==> config.mk <==
export PLATFORM = ihp-sg13g2
export DESIGN_NAME = reg_write_arbiter_flat
export DESIGN_NICKNAME = d
export VERILOG_FILES = /design/src/rtl/reg_arb_pkg.sv /design/src/rtl/reg_write_arbiter_if.sv /design/src/rtl/reg_scoreboard.sv /design/src/rtl/reg_write_arbiter.sv /design/src/flat_wrapper.sv
export SDC_FILE = /design/constraint.sdc
export NUM_CORES = 1
export LEC_CHECK = 0
export ABC_AREA = 1
export BUFFER_PORTS_ARGS = -buffer_cell sg13g2_buf_2
export CORE_UTILIZATION = 40
export DETAILED_ROUTE_END_ITERATION = 10
export PLACE_DENSITY_LB_ADDON = 0.12
export SLEW_MARGIN = 20
export SYNTH_ARGS = -nofsm -noshare
export SYNTH_HDL_FRONTEND = slang
export SYNTH_SLANG_ARGS = --single-unit
==> constraint.sdc <==
create_clock -name Clock -period 0.82 [get_ports Clock]
set_input_delay 0.082 -clock Clock [delete_from_list [all_inputs] [get_ports Clock]]
set_output_delay 0.082 -clock Clock [all_outputs]
set_load 0.005 [all_outputs]
==> src/rtl/reg_arb_pkg.sv <==
// Shared sizes and helpers for the register write-back arbiter slice.
package reg_arb_pkg;
   localparam int NUM_REGS   = 8;
   localparam int REG_ADDR_W = 3;
   localparam int DATA_W     = 16;
   localparam int AGE_W      = 4;

   typedef enum logic [1:0] {
      GRANT_NONE = 2'd0,
      GRANT_A    = 2'd1,
      GRANT_B    = 2'd2
   } grant_e;

   function automatic logic [NUM_REGS-1:0] reg_onehot(input logic [REG_ADDR_W-1:0] addr);
      return NUM_REGS'(1) << addr;
   endfunction
endpackage

==> src/rtl/reg_write_arbiter_if.sv <==
// Write-back request, issue/decode and register-file signals of the arbiter.
interface reg_write_arbiter_if;
   import reg_arb_pkg::*;

   logic                  A_Valid;
   logic [REG_ADDR_W-1:0] A_RD;
   logic [DATA_W-1:0]     A_Data;
   logic                  A_Ready;
   logic                  B_Valid;
   logic [REG_ADDR_W-1:0] B_RD;
   logic [DATA_W-1:0]     B_Data;
   logic                  B_Ready;
   logic                  Issue_Valid;
   logic [REG_ADDR_W-1:0] Issue_RD;
   logic [REG_ADDR_W-1:0] Src_RS;
   logic [REG_ADDR_W-1:0] Src_RT;
   logic                  RegWrite;
   logic [REG_ADDR_W-1:0] RD;
   logic [DATA_W-1:0]     WriteData;
   logic                  Hazard;
   logic                  Busy;

   modport master (
      output A_Valid, A_RD, A_Data, B_Valid, B_RD, B_Data,
             Issue_Valid, Issue_RD, Src_RS, Src_RT,
      input  A_Ready, B_Ready, RegWrite, RD, WriteData, Hazard, Busy
   );

   modport slave (
      input  A_Valid, A_RD, A_Data, B_Valid, B_RD, B_Data,
             Issue_Valid, Issue_RD, Src_RS, Src_RT,
      output A_Ready, B_Ready, RegWrite, RD, WriteData, Hazard, Busy
   );
endinterface

==> src/rtl/reg_scoreboard.sv <==
// Pending-write scoreboard: one bit per register, set at issue, cleared at commit.
module reg_scoreboard
   import reg_arb_pkg::*;
(
   input  logic                  i_clk,
   input  logic                  i_rst_n,
   input  logic                  i_set_vld,
   input  logic [REG_ADDR_W-1:0] i_set_rd,
   input  logic                  i_clr_vld,
   input  logic [REG_ADDR_W-1:0] i_clr_rd,
   input  logic [REG_ADDR_W-1:0] i_src_rs,
   input  logic [REG_ADDR_W-1:0] i_src_rt,
   output logic [NUM_REGS-1:0]   o_pending,
   output logic                  o_hazard
);
   logic [NUM_REGS-1:0] r_pending;
   logic [NUM_REGS-1:0] w_set;
   logic [NUM_REGS-1:0] w_clr;

   always_comb begin
      w_set = i_set_vld ? reg_onehot(i_set_rd) : '0;
      w_clr = i_clr_vld ? reg_onehot(i_clr_rd) : '0;
   end

   // Set is OR-ed in after the clear so a re-issue on the commit edge stays pending
   always_ff @(posedge i_clk or negedge i_rst_n) begin
      if (!i_rst_n) begin
         r_pending <= '0;
      end else begin
         r_pending <= (r_pending & ~w_clr) | w_set;
      end
   end

   assign o_pending = r_pending;
   assign o_hazard  = r_pending[i_src_rs] | r_pending[i_src_rt];
endmodule

==> src/rtl/reg_write_arbiter.sv <==
// Two-requester register write-back arbiter: B has priority, A is force-granted
// after MAX_WAIT refusals; one-cycle registered write stage plus scoreboard.
module reg_write_arbiter
   import reg_arb_pkg::*;
#(
   parameter int MAX_WAIT = 4
) (
   input  logic               Clock,
   input  logic               Reset_n,
   reg_write_arbiter_if.slave bus
);
   localparam logic [AGE_W-1:0] MAX_WAIT_L = AGE_W'(MAX_WAIT);

   logic [AGE_W-1:0]      r_age_p0;
   grant_e                w_grant;
   logic                  w_force;
   logic                  r_vld_p1;
   logic [REG_ADDR_W-1:0] r_rd_p1;
   logic [DATA_W-1:0]     r_wdata_p1;
   logic [NUM_REGS-1:0]   w_pending;
   logic                  w_hazard;

   // Stage p0: grant decision, combinational from the valids and the age counter
   always_comb begin
      w_force = bus.A_Valid && (r_age_p0 == MAX_WAIT_L);
      w_grant = GRANT_NONE;
      if (!Reset_n) begin
         w_grant = GRANT_NONE;
      end else if (w_force) begin
         w_grant = GRANT_A;
      end else if (bus.B_Valid) begin
         w_grant = GRANT_B;
      end else if (bus.A_Valid) begin
         w_grant = GRANT_A;
      end
   end

   assign bus.A_Ready = (w_grant == GRANT_A);
   assign bus.B_Ready = (w_grant == GRANT_B);

   always_ff @(posedge Clock or negedge Reset_n) begin
      if (!Reset_n) begin
         r_age_p0 <= '0;
      end else if (!bus.A_Valid || bus.A_Ready) begin
         r_age_p0 <= '0;
      end else if (r_age_p0 != MAX_WAIT_L) begin
         r_age_p0 <= r_age_p0 + AGE_W'(1);
      end
   end

   // Stage p1: registered register-file write; address/data hold when idle
   always_ff @(posedge Clock or negedge Reset_n) begin
      if (!Reset_n) begin
         r_vld_p1   <= 1'b0;
         r_rd_p1    <= '0;
         r_wdata_p1 <= '0;
      end else begin
         r_vld_p1 <= (w_grant != GRANT_NONE);
         if (w_grant == GRANT_A) begin
            r_rd_p1    <= bus.A_RD;
            r_wdata_p1 <= bus.A_Data;
         end else if (w_grant == GRANT_B) begin
            r_rd_p1    <= bus.B_RD;
            r_wdata_p1 <= bus.B_Data;
         end
      end
   end

   assign bus.RegWrite  = r_vld_p1;
   assign bus.RD        = r_rd_p1;
   assign bus.WriteData = r_wdata_p1;

   reg_scoreboard u_scoreboard (
      .i_clk     (Clock),
      .i_rst_n   (Reset_n),
      .i_set_vld (bus.Issue_Valid),
      .i_set_rd  (bus.Issue_RD),
      .i_clr_vld (r_vld_p1),
      .i_clr_rd  (r_rd_p1),
      .i_src_rs  (bus.Src_RS),
      .i_src_rt  (bus.Src_RT),
      .o_pending (w_pending),
      .o_hazard  (w_hazard)
   );

   assign bus.Hazard = w_hazard;
   assign bus.Busy   = (|w_pending) || r_vld_p1 || bus.A_Valid || bus.B_Valid;
endmodule
==> src/flat_wrapper.sv <==
// flat-port wrapper written by rule: the top's interface ports become plain ports
module reg_write_arbiter_flat import reg_arb_pkg::*;
#(
   parameter int MAX_WAIT = 4
)
  (Clock, Reset_n, bus_A_Valid, bus_A_RD, bus_A_Data, bus_B_Valid, bus_B_RD, bus_B_Data, bus_Issue_Valid, bus_Issue_RD, bus_Src_RS, bus_Src_RT, bus_A_Ready, bus_B_Ready, bus_RegWrite, bus_RD, bus_WriteData, bus_Hazard, bus_Busy);
  reg_write_arbiter_if bus_i ();
  input  logic Clock;
  input  logic Reset_n;
  input wire logic [$bits(bus_i.A_Valid)-1:0] bus_A_Valid;
  input wire logic [$bits(bus_i.A_RD)-1:0] bus_A_RD;
  input wire logic [$bits(bus_i.A_Data)-1:0] bus_A_Data;
  input wire logic [$bits(bus_i.B_Valid)-1:0] bus_B_Valid;
  input wire logic [$bits(bus_i.B_RD)-1:0] bus_B_RD;
  input wire logic [$bits(bus_i.B_Data)-1:0] bus_B_Data;
  input wire logic [$bits(bus_i.Issue_Valid)-1:0] bus_Issue_Valid;
  input wire logic [$bits(bus_i.Issue_RD)-1:0] bus_Issue_RD;
  input wire logic [$bits(bus_i.Src_RS)-1:0] bus_Src_RS;
  input wire logic [$bits(bus_i.Src_RT)-1:0] bus_Src_RT;
  output wire logic [$bits(bus_i.A_Ready)-1:0] bus_A_Ready;
  output wire logic [$bits(bus_i.B_Ready)-1:0] bus_B_Ready;
  output wire logic [$bits(bus_i.RegWrite)-1:0] bus_RegWrite;
  output wire logic [$bits(bus_i.RD)-1:0] bus_RD;
  output wire logic [$bits(bus_i.WriteData)-1:0] bus_WriteData;
  output wire logic [$bits(bus_i.Hazard)-1:0] bus_Hazard;
  output wire logic [$bits(bus_i.Busy)-1:0] bus_Busy;
  assign bus_i.A_Valid = bus_A_Valid;
  assign bus_i.A_RD = bus_A_RD;
  assign bus_i.A_Data = bus_A_Data;
  assign bus_i.B_Valid = bus_B_Valid;
  assign bus_i.B_RD = bus_B_RD;
  assign bus_i.B_Data = bus_B_Data;
  assign bus_i.Issue_Valid = bus_Issue_Valid;
  assign bus_i.Issue_RD = bus_Issue_RD;
  assign bus_i.Src_RS = bus_Src_RS;
  assign bus_i.Src_RT = bus_Src_RT;
  assign bus_A_Ready = bus_i.A_Ready;
  assign bus_B_Ready = bus_i.B_Ready;
  assign bus_RegWrite = bus_i.RegWrite;
  assign bus_RD = bus_i.RD;
  assign bus_WriteData = bus_i.WriteData;
  assign bus_Hazard = bus_i.Hazard;
  assign bus_Busy = bus_i.Busy;
  reg_write_arbiter #(.MAX_WAIT(MAX_WAIT)) u_core (.Clock(Clock), .Reset_n(Reset_n), .bus(bus_i));
endmodule
# Yosys cells after proc, flatten, opt, wreduce, memory -nomap -nowiden
# Cells that the tools add are included.
classes:
  reduce_logical: 10
  bitwise_logic: 4
  shift: 2
  muxes: 16
  n_lt_le_gt_ge: 2
  eq_ne: 4
  addsub: 1
op_table:
  columns: ["op", "count"]
  rows:
  - ["$mux W16", 2]
  - ["$mux W8", 2]
  - ["$shl A1 B3 Y8 const A", 2]
  - ["$and A8 B8 Y8", 1]
  - ["$lt A3 B4 Y1 const B", 2]
  - ["$mux W4", 2]
  - ["$not A8 Y8", 1]
  - ["$or A8 B8 Y8", 1]
  - ["$reduce_or A8 Y1", 1]
  - ["$bmux W1 S3", 2]
  - ["$mux W2", 3]
  - ["$mux W3", 2]
  - ["$reduce_bool A2 Y1", 3]
  - ["$add A4 B1 Y4 const B", 1]
  - ["$eq A4 B3 Y1 const B", 1]
  - ["$logic_or A1 B1 Y1", 4]
  - ["$ne A4 B3 Y1 const B", 1]
  - ["$mux W1", 3]
  - ["$eq A2 B1 Y1 const B", 1]
  - ["$eq A2 B2 Y1 const B", 1]
  - ["$logic_and A1 B1 Y1", 1]
  - ["$logic_not A1 Y1", 1]
  - ["$or A1 B1 Y1", 1]
word_totals:
  out_inout_bits: 24
  elab_cells: 44
  inputBits: 52
  register_bits: 32

# Longest topological paths before layout
# Gate-level depths: netlist of run 1.
depth:
  depth_word: 7
  ltp_mapped: 9
  mapped_depth_nobuf: 8

# Cells and area by module
# From an unflattened synthesis of run 1, not the netlist that was laid out.
hier_totals:
  hier_cells: 278
  hier_area_um2: 3549.0
modules_own_cells:
  columns: ["module", "instances", "seq_area_each_um2", "cells_each", "area_each_um2"]
  rows:
  - ["reg_write_arbiter", 1, 1175.7, 196, 2538.3]
  - ["reg_scoreboard", 1, 391.9, 82, 1010.6]

# Least setup slack after synthesis of run 1
# No wires, ideal clock.
synth_timing:
  path_kind: "register to register"
  startpoint: "register u_core.r_age_p0[0]"
  endpoint: "register u_core.r_wdata_p1[3], in the netlist u_core.bus.WriteData[3]"
  required_time_ns: 0.701
  path_stages_with_launch: 9
  period_less_slack_ns: 0.772
  path_buffers: 2
  arrival_ns: 0.652
  setup_slack_ns: 0.048
  setup_time_ns: 0.119
  cell_sequence: "dfrbpq_1 > nor2_2 > nand2_2 > nand2_2 > buf_8 > buf_16 > nand3_1 > nand3_1 > nand2_1"
synth_between:
  elab_chain_cells: 6
  elab_cells_between_ends: 8
  cone_classes: "eq/ne (3); mux (3); reduce/logical (2)"
synth_lines:
  columns: ["item", "line", "text"]
  rows:
  - ["from (decl)", "reg_write_arbiter.sv:14", "logic [AGE_W-1:0] r_age_p0;"]
  - ["from (signal assigned)", "reg_write_arbiter.sv:47", "r_age_p0 <= r_age_p0 + AGE_W'(1);"]
  - ["$eq A4 B3 Y1 (*)", "reg_write_arbiter.sv:25", "w_force = bus.A_Valid && (r_age_p0 == MAX_WAIT_L);"]
  - ["$logic_and A1 B1 Y1 (*)", "reg_write_arbiter.sv:25", null]
  - ["$mux W2 (*)", "reg_write_arbiter.sv:29", "end else if (w_force) begin"]
  - ["$mux W2 (*)", "reg_write_arbiter.sv:27", "if (!Reset_n) begin"]
  - ["$eq A2 B1 Y1 / $eq A2 B2 Y1 (equally long branches)", "reg_write_arbiter.sv:59, reg_write_arbiter.sv:62", null]
  - ["$mux W16 / $reduce_bool A2 Y1 (equally long branches)", null, null]
  - ["to (signal assigned)", "reg_write_arbiter.sv:61", "r_wdata_p1 <= bus.A_Data;"]
  - ["to (signal assigned)", "reg_write_arbiter.sv:64", "r_wdata_p1 <= bus.B_Data;"]
  - ["to (decl)", "reg_write_arbiter.sv:19", "logic [DATA_W-1:0] r_wdata_p1;"]
# Mark *: on every way between the ends. The rest lies on a longest branch, timed or not.
# A chain may end at the register's enable or synchronous reset.

# Worst setup path after layout of run 1
layout_timing:
  startpoint: "register u_core.r_age_p0[2]"
  endpoint: "output port bus_A_Ready"
layout_between:
  elab_chain_cells: 5
layout_lines:
  columns: ["item", "line", "text"]
  rows:
  - ["$eq A4 B3 Y1", "reg_write_arbiter.sv:25", null]
  - ["$logic_and A1 B1 Y1", "reg_write_arbiter.sv:25", null]
  - ["$mux W2", "reg_write_arbiter.sv:29", null]
  - ["$mux W2", "reg_write_arbiter.sv:27", null]
  - ["$eq A2 B1 Y1", "reg_write_arbiter.sv:38", "assign bus.A_Ready = (w_grant == GRANT_A);"]
  - ["to (decl)", "flat_wrapper.sv:20", "output wire logic [$bits(bus_i.A_Ready)-1:0] bus_A_Ready;"]
# Every way passes these cells.

==> results of run 1 <==
[stage by stage]
step / setup WS, ps / hold slack, ps / area, sq um / cells
2_1_floorplan: 48.4 / 179 / 3560 / 272
3_3_place_gp: -38.7 / 285 / 4390 / 376
3_5_place_dp: -67.0 / 286 / 4390 / 376
4_1_cts: -139 / 48.4 / 4650 / 391
5_1_grt: -197 / 48.0 / 4880 / 402
6_report: -145 / 63.4 / 4880 / 402
[cell families after synthesis]
| group | count (synthesis) |
|---|---|
| AND/OR/NAND/NOR | 148 |
| buffers and inverters | 64 |
| flip-flops | 32 |
| AO/OA/AOI/OAI | 28 |
[final timing paths]
| kind | startpoint | end | slack [ps] | cells past startpoint |
|---|---|---|---|---|
| hold / removal | bus_Issue_RD[0] | u_core.u_scoreboard.o_pending[7] | 60 | 3 |
| hold reg to reg | u_core.bus.WriteData[1] | u_core.bus.WriteData[1] | 290 | 2 |
| setup reg to reg | u_core.r_age_p0[2] | u_core.bus.WriteData[8] | -140 | 10 |
| min in group asynchronous | Reset_n | u_core.bus.WriteData[5] | 290 | 2 |
| max in group asynchronous | Reset_n | u_core.u_scoreboard.o_pending[0] | 250 | 3 |
| setup / recovery | u_core.r_age_p0[2] | bus_A_Ready | -140 | 8 |
[flip-flops by register name (all words and copies together), names as in the netlist]
signal,count
u_core.bus.WriteData,16
u_core.bus.RD,3
u_core.u_scoreboard.o_pending,8
u_core.bus.RegWrite,1
u_core.r_age_p0,4
[layout make-up]
type	instances	area share, %
flip-flops and latches	32	32.6
multi-input cells	176	32.0
repair buffers	131	26.3
inverters	54	6.40
clock buffers	9	2.68
[synth_stat cells (all sizes together)]
| library cell | number | area, sq um |
|---|---|---|
| dfrbpq | 32 | 1570 |
| buf | 10 | 207 |
| o21ai | 24 | 218 |
| nand2b | 3 | 27.2 |
| nor3 | 5 | 45.4 |
| inv | 54 | 296 |
| and2 | 1 | 9.07 |
| and3 | 1 | 12.7 |
| nand2 | 87 | 679 |
| nor2 | 6 | 50.8 |
| a21oi | 4 | 36.3 |
| nor4 | 2 | 21.8 |
| nand3 | 43 | 390 |
[layer usage]
metal / up-vias / share of wire, %
Metal1: 1136 / -
Metal2: 866 / 54
Metal3: 23 / 44
Metal4: 0 / 1.2
Metal5: - / 0
[worst max-delay path, cell delays in order, from the launching register on]
cell	delay, ps
dfrbpq_2	190
inv_2	30
nor2_2	60
nand2_2	50
nand2_2	50
nand2_2	90
buf_8	100
inv_8	20
buf_8	60
[what timing repair did]
action,CTS,global route
pin swaps,6,11
gates resized for setup,20,19
setup endpoints to repair,27,27
setup buffers,8,11
[report_power, final]
group          internal, mW  switching [mW]
Combinational         0.403           0.414
Sequential             2.44           0.139
Clock                 0.400           0.351
==> run_results.csv, run 1 <==
group,metric,value,unit
outcome,status,"complete, but fails checks",
outcome,violations,"negative setup slack",
global_routing,use_metal4,0,%
sta,setup_tns,-2590,ps
cells_and_area,multi_input_area,1560,sq um
cells_and_area,fill_cells,512,
yosys,synth_mux_area_share,0,%
cts,numCtsBuffers,9,
routing,drt_pass1_iterations,4,
cells_and_area,layout-drive-gt1-share,35.3,%
sta,drv_fanout,0,
sta,skew,4.61,ps
yosys,synthSimpleGateAreaFrac,34.7,%
routing,via_count,2025,
routing,viasPerCell,5.04,
routing,wl_metal4,99,um
hold_path,min_path_type,"in -> reg",
floorplan,boundaryPins,76,
floorplan,n_tap_cell,0,
job,cap_violations,0,
placement,post-dp-hpwl,6560,um
global_routing,globalRouteTotalUtil,6.94,%
floorplan,fp-row-count,24,
routing,drt_wl_total,8290,um
cts,htreeDepth,3,
global_routing,antenna_found_initial,0,
sta,finalHoldViolCount,0,
sta,period_share,118,%
pwr,peakVddDrop,8350,uV
global_routing,grt_max_degree,9,
global_routing,grt_busiest_layer,"Metal2",
yosys,netlist_instances,272,
sta,fin_crit,965,ps
yosys,ys_ff_latch,32,
yosys,synth_compound_area_share,7.14,%
worst_setup_path,critPathKind,"reg -> out",
floorplan,core_area,8490,sq um
placement,place.gp.congestion,0.564,
worst_setup_path,cp-end-kind,"output pin",
placement,io_buffer_count,75,
cts,holdBufCountCts,0,
global_routing,grt_pass1_wl,12600,um
cts,clk_pin_slew,40,ps
sta,max_slew_margin,91.4,%
worst_setup_path,worst_ep_arrival_time,880,ps
yosys,ys_seq_area_share,44.0,%
sta,rsz0062_at_grt,"yes",
cells_and_area,utilization,57.4,%
cells_and_area,nets,456,
cts,cts_tree,"done",
pwr,powerDensity,850,nW/um^2
yosys,syn_nets,324,
yosys,yosysUniqueCellTypes,19,
global_routing,grt_pass1_vias,2072,
cells_and_area,final_cell_mix,"buf_2 (82), nand2_1 (71), inv_1 (50)",
global_routing,grt_use_metal2,17.2,%
yosys,avgSynthCellArea,13.1,sq um
worst_setup_path,startpoint_type,"flip-flop",
worst_setup_path,crit_required,740,ps
routing,wl_metal2,4520,um
cells_and_area,mostFrequentLayoutCell,"buf_2",
pwr,p_leak,251,nW
cts,cts_sinks,32,
cts,cts_root_buf,"buf_4",
routing,wl_per_cell,20.6,um
floorplan,initial_core_util,41.9,%
pwr,power.total,4.14,mW
cells_and_area,regArea,1590,sq um
cells_and_area,syn2layout_area_growth,37.0,%
global_routing,grt-ovfl-total,0,
yosys,synth_warnings,1,
cts,clk_path_buf_depth,2,
floorplan,die_h,129,um
cells_and_area,diodes,0,
sta,drv_slew,0,
yosys,synthXorXnorAreaFrac,0,%
routing,drt_iter0_markers,118,
sta,worst_slew_pin_slew,217,ps
routing,route.metal3.wl,3670,um
floorplan,die_x,129,um
routing,ant_nets,0,
sta,report.final.setup_viol,27,
global_routing,use_metal3,11.2,%
yosys,syn-cell-area,3560,sq um
floorplan,die_area,16700,sq um
sta,fin_ws,-145,ps
worst_setup_path,critPathMaxFanout,3,
routing,remaining_drc_errors,0,
cts,clk_latency,220,ps
sta,fmax,1.04,GHz
yosys,synth_comb_area_leader,"simple AND/OR/NAND/NOR gates",
Power figures use the tool's default switching activity.
==> run 2: changes to the inputs <==
--- a/config.mk
+++ b/config.mk
@@ -9,7 +9,7 @@
 export BUFFER_PORTS_ARGS = -buffer_cell sg13g2_buf_2
 export CORE_UTILIZATION = 40
 export DETAILED_ROUTE_END_ITERATION = 10
-export PLACE_DENSITY_LB_ADDON = 0.12
+export PLACE_DENSITY = 0.64
 export SLEW_MARGIN = 20
 export SYNTH_ARGS = -nofsm -noshare
 export SYNTH_HDL_FRONTEND = slang
==> run 2 against run 1 <==
Compared with the run above: the run still ends with negative setup slack unresolved; final area decreased by 2.7%; routed wire length rose by 1.4%; combinational power is 9.3% lower; clock power shrank 1%; first-iteration DRC count fell by 43%; register-to-register slack about the same; sequential power hardly changed; fmax rose by 1.0%; global-route usage up 0.22 points; highest routed layer unchanged.
==> run_results.csv, run 2 (synthesis gave the netlist of run 1 again) <==
group,metric,value,unit
placement,post-dp-hpwl,6750,um
sta,finalHoldViolCount,0,
cts,cts_sinks,32,
sta,max_slew_margin,90.1,%
worst_setup_path,r2r-end,"u_core.bus.WriteData[8]",
global_routing,grt_max_degree,9,
pwr,power.total,4.06,mW
cells_and_area,fill_cells,516,
sta,fin_crit,955,ps
floorplan,die_x,129,um
floorplan,die_area,16700,sq um
job,cap_violations,0,
sta,report.final.setup_viol,27,
cells_and_area,fin_cells,388,
worst_setup_path,worst_ep_arrival_time,870,ps
cts,numCtsBuffers,9,
cells_and_area,final_cell_mix,"buf_2 (83), nand2_1 (71), inv_1 (51)",
routing,ant_nets,0,
sta,rsz0062_at_grt,"yes",
floorplan,boundaryPins,76,
floorplan,initial_core_util,41.9,%
floorplan,n_tap_cell,0,
cts,cts_tree,"done",
cts,holdBufCountCts,0,
global_routing,grt_pass1_wl,12800,um
sta,drv_fanout,0,
sta,period_share,116,%
cts,clk_latency,220,ps
cts,clk_path_buf_depth,2,
global_routing,grt-ovfl-total,0,
cells_and_area,utilization,55.9,%
floorplan,core_area,8490,sq um
routing,via_count,1992,
routing,wl_per_cell,21.7,um
cells_and_area,syn2layout_area_growth,33.3,%
worst_setup_path,regToRegSetupSlack,-130,ps
worst_setup_path,slowest_stage,"dfrbpq_2",
placement,place.gp.congestion,0.551,
global_routing,grt_pass1_vias,2059,
placement,pre_cts_ws,-93.5,ps
cells_and_area,mostFrequentLayoutCell,"buf_2",
outcome,status,"complete, but fails checks",
routing,remaining_drc_errors,0,
routing,viasPerCell,5.13,
hold_path,holdPathStages,3,
cells_and_area,largest_reg_flops,16,
worst_setup_path,path_buf_inv,4,
global_routing,antenna_found_initial,0,
worst_setup_path,critPathMaxStageDelay,200,ps
worst_setup_path,critPathKind,"reg -> out",
worst_setup_path,crit_required,740,ps
worst_setup_path,cp-end-kind,"output pin",
sta,fmax,1.05,GHz
cts,htreeDepth,3,
sta,fin_ws,-135,ps
worst_setup_path,r2r_start,"u_core.r_age_p0[2]",
pwr,p_leak,260,nW
sta,drv_slew,0,
floorplan,die_h,129,um
placement,io_buffer_count,75,
hold_path,hold_start,"bus_Issue_RD[1]",
routing,drt_pass1_iterations,4,
sta,skew,5.76,ps
pwr,peakVddDrop,6750,uV
worst_setup_path,critPathMaxFanout,2,
routing,drt_wl_total,8410,um
pwr,powerDensity,856,nW/um^2
routing,drt_iter0_markers,67,
cts,cts_root_buf,"buf_4",
cells_and_area,diodes,0,
cells_and_area,nets,442,
worst_setup_path,rr_worst_depth,10,
hold_path,hold_end,"u_core.u_scoreboard.o_pending[7]",
cts,clk_pin_slew,40,ps
floorplan,fp-row-count,24,
outcome,violations,"negative setup slack",
global_routing,globalRouteTotalUtil,7.16,%
worst_setup_path,crit_chain,"inv_4 > nor2_2 > nand2_2 > nand2_2 > nand2_2 > buf_8 > inv_4 > buf_8",
sta,worst_slew_pin_slew,248,ps
cells_and_area,layout-drive-gt1-share,35.6,%
hold_path,min_path_type,"in -> reg",
worst_setup_path,cp_top_family,"simple AND/OR/NAND/NOR gates",
worst_setup_path,startpoint_type,"flip-flop",
sta,holdWs,63.5,ps
placement,placedCellCount,369,
worst_setup_path,cpMostUsedCell,"nand2_2",
run 2: cell count changes in the layout (fill, tap and decap cells not counted), sizes merged:
cell / before / now
buf: 140 / 126
run 2: worst reg2reg max path, delay by kind of cell (launching register included):
family        cells  stage delay [ps]
buf+inv           4              270
simple gates      6              360
flops             1              200
run 2: what timing repair did:
item	CTS	global route
endpoints found under the setup margin	27	27
setup buffers	9	1
pin swaps	3	6
resized for setup	19	14
run 2: cell type report:
type	instances	area [sq um]	area share, %
clock buffer	9	131	2.75
inverter	54	307	6.46
multi-input combinational	176	1560	32.8
sequential	32	1580	33.3
timing repair buffer	117	1170	24.6
run 2: worst max-delay path by stage:
stage,from,to,slack [ps],depth (start not counted)
detailed placement,u_core.r_age_p0[2],u_core.bus.WriteData[8],-90,9
finish,u_core.r_age_p0[2],bus_A_Ready,-130,8
CTS,u_core.r_age_p0[2],bus_A_Ready,-120,8
global route,u_core.r_age_p0[0],bus_B_Ready,-230,5
floorplan,u_core.r_age_p0[0],u_core.bus.WriteData[3],50,8
global placement,u_core.r_age_p0[2],u_core.bus.WriteData[5],-20,9
run 2: per-layer routing:
layer	global-route usage (%)	wire, um
Metal4	0	55
Metal2	18.6	4680
Metal3	10.9	3670
Metal5	0	0
run 2: where the power goes:
part / internal (mW) / total (mW) / switching, mW
Combinational: 0.366 / 0.741 / 0.374
Sequential: 2.43 / 2.58 / 0.148
Clock: 0.400 / 0.743 / 0.343
Total: 3.20 / 4.06 / 0.865
run 2: through the flow:
step / TNS [ps] / cell area (sq um)
2_1_floorplan: 0 / 3560
3_3_place_gp: -234 / 4370
3_5_place_dp: -938 / 4370
4_1_cts: -2600 / 4660
5_1_grt: -4550 / 4750
6_report: -2630 / 4750
==> run 3: changes to the inputs <==
--- a/config.mk
+++ b/config.mk
@@ -9,8 +9,8 @@
 export BUFFER_PORTS_ARGS = -buffer_cell sg13g2_buf_2
 export CORE_UTILIZATION = 40
 export DETAILED_ROUTE_END_ITERATION = 10
-export PLACE_DENSITY = 0.64
-export SLEW_MARGIN = 20
+export PLACE_DENSITY = 0.62
+export SLEW_MARGIN = 30
 export SYNTH_ARGS = -nofsm -noshare
 export SYNTH_HDL_FRONTEND = slang
 export SYNTH_SLANG_ARGS = --single-unit
==> constraint.sdc (replaced) <==
create_clock -name Clock -period 1 [get_ports Clock]
set_input_delay 0.1 -clock Clock [delete_from_list [all_inputs] [get_ports Clock]]
set_output_delay 0.1 -clock Clock [all_outputs]
set_load 0.005 [all_outputs]
==> run 3 against run 2 <==
Compared with the run above: the flow now finishes without violations; final cell count decreased by 3.9%; highest routed layer unchanged; die area unchanged; flip-flop and latch count unchanged; first-iteration DRC count increased by 21%; clock skew about the same; sequential power decreased by 18%; critical endpoint unchanged.
==> run_results.csv, run 3 (synthesis gave the netlist of run 1 again) <==
group,metric,value,unit
worst_setup_path,critPathMaxFanout,8,
sta,fin_crit,965,ps
cts,cts_root_buf,"buf_4",
floorplan,die_area,16700,sq um
sta,worst_slew_pin_slew,212,ps
worst_setup_path,worst_ep_arrival_time,860,ps
cells_and_area,fin_cells,373,
global_routing,grt_max_degree,9,
floorplan,boundaryPins,76,
routing,drt_iter0_markers,81,
sta,period_share,96.5,%
placement,pre_cts_ws,21.5,ps
cts,cts_tree,"done",
cells_and_area,final_cell_mix,"buf_2 (78), nand2_1 (70), inv_1 (52)",
floorplan,die_x,129,um
worst_setup_path,startpoint_type,"flip-flop",
pwr,powerDensity,741,nW/um^2
hold_path,min_path_type,"in -> async",
routing,drt_pass1_iterations,4,
global_routing,grt_pass1_vias,2032,
worst_setup_path,crit_chain,"nor2_2 > nand2_2 > nand2_2 > nand2_2 > buf_4 > inv_1 > buf_2",
sta,fmax,1.04,GHz
sta,drv_slew,0,
global_routing,grt_pass1_wl,12100,um
floorplan,fp-row-count,24,
cts,htreeDepth,3,
cts,clk_pin_slew,40,ps
placement,place.gp.congestion,0.541,
cells_and_area,largest_reg_flops,16,
cts,clk_latency,220,ps
worst_setup_path,critPathKind,"reg -> out",
sta,finalHoldViolCount,0,
cells_and_area,nets,427,
cts,cts_sinks,32,
cts,holdBufCountCts,0,
routing,ant_nets,0,
pwr,peakVddDrop,6780,uV
worst_setup_path,cp-end-kind,"output pin",
worst_setup_path,critPathMaxStageDelay,200,ps
sta,skew,5.54,ps
sta,report.final.setup_viol,0,
sta,rsz0062_at_grt,"yes",
cells_and_area,fill_cells,555,
worst_setup_path,cpMostUsedCell,"nand2_2",
sta,fin_ws,35.5,ps
worst_setup_path,crit_required,900,ps
routing,remaining_drc_errors,0,
placement,placed_area,4260,sq um
floorplan,core_area,8490,sq um
cts,numCtsBuffers,9,
sta,holdWs,79.4,ps
routing,viasPerCell,5.17,
placement,placedCellCount,358,
placement,post-dp-hpwl,6410,um
sta,drv_fanout,0,
pwr,p_leak,266,nW
cts,clk_path_buf_depth,2,
cells_and_area,mostFrequentLayoutCell,"buf_2",
cells_and_area,layout-drive-gt1-share,33.0,%
routing,wl_per_cell,21.2,um
placement,io_buffer_count,75,
routing,via_count,1928,
sta,setup_tns,0,ps
global_routing,antenna_found_initial,0,
floorplan,initial_core_util,41.9,%
floorplan,die_h,129,um
cells_and_area,diodes,0,
floorplan,n_tap_cell,0,
global_routing,globalRouteTotalUtil,6.73,%
worst_setup_path,slowest_stage,"dfrbpq_1",
sta,max_slew_margin,91.6,%
job,cap_violations,0,
cells_and_area,postLayoutCellArea,4470,sq um
cells_and_area,utilization,52.6,%
cells_and_area,syn2layout_area_growth,25.5,%
global_routing,grt-ovfl-total,0,
outcome,status,"finished, final reports clean",
routing,drt_wl_total,7910,um
pwr,power.total,3.31,mW
==> run 3: cell types whose count changed in the layout (fill, tap and decap cells not counted), sizes merged <==
cell | before | now
buf | 126 | 111
==> run 3: final timing paths <==
path	from	to	slack, ps	cells after the start
min reg2reg	u_core.bus.WriteData[7]	u_core.bus.WriteData[7]	300	2
min in group Clock	bus_Issue_RD[1]	u_core.u_scoreboard.o_pending[7]	80	3
max	u_core.r_age_p0[0]	bus_A_Ready	40	7
min	Reset_n	u_core.bus.RD[2]	80	1
max in group asynchronous	Reset_n	u_core.bus.WriteData[3]	410	3
max reg2reg	u_core.r_age_p0[0]	u_core.r_age_p0[0]	50	8
==> run 3: layout make-up <==
cell class / count / area (sq um) / share of cell area [%]
multi-input combinational: 176 / 1500 / 33.7
clock buffer: 9 / 131 / 2.92
sequential: 32 / 1580 / 35.4
inverter: 54 / 298 / 6.66
timing repair buffer: 102 / 953 / 21.3
==> run 3: where the power goes <==
group / switching [mW] / internal [mW]
clock: 0.299 / 0.328
combinational: 0.296 / 0.276
sequential: 0.118 / 1.99
total: 0.713 / 2.60
==> run 3: critical path, delay by kind of cell, from the launching register on <==
family        cells  cell delay [ps]
buf+inv           3              200
flops             1              200
simple gates      4              240
==> run 3: metal layers <==
| metal | wire (um) | GRT usage (%) | part of all wire [%] |
|---|---|---|---|
| Metal5 | 0 | 0 | 0 |
| Metal4 | 60 | 0 | 0.76 |
| Metal2 | 4230 | 16.7 | 53 |
| Metal3 | 3620 | 10.9 | 46 |
==> run 3: what timing repair did <==
action / 4_1_cts / 5_1_grt
setup buffers: 2 / 4
gates resized for setup: 1 / 14
pin swaps: 0 / 7
setup endpoints to repair: 1 / 16
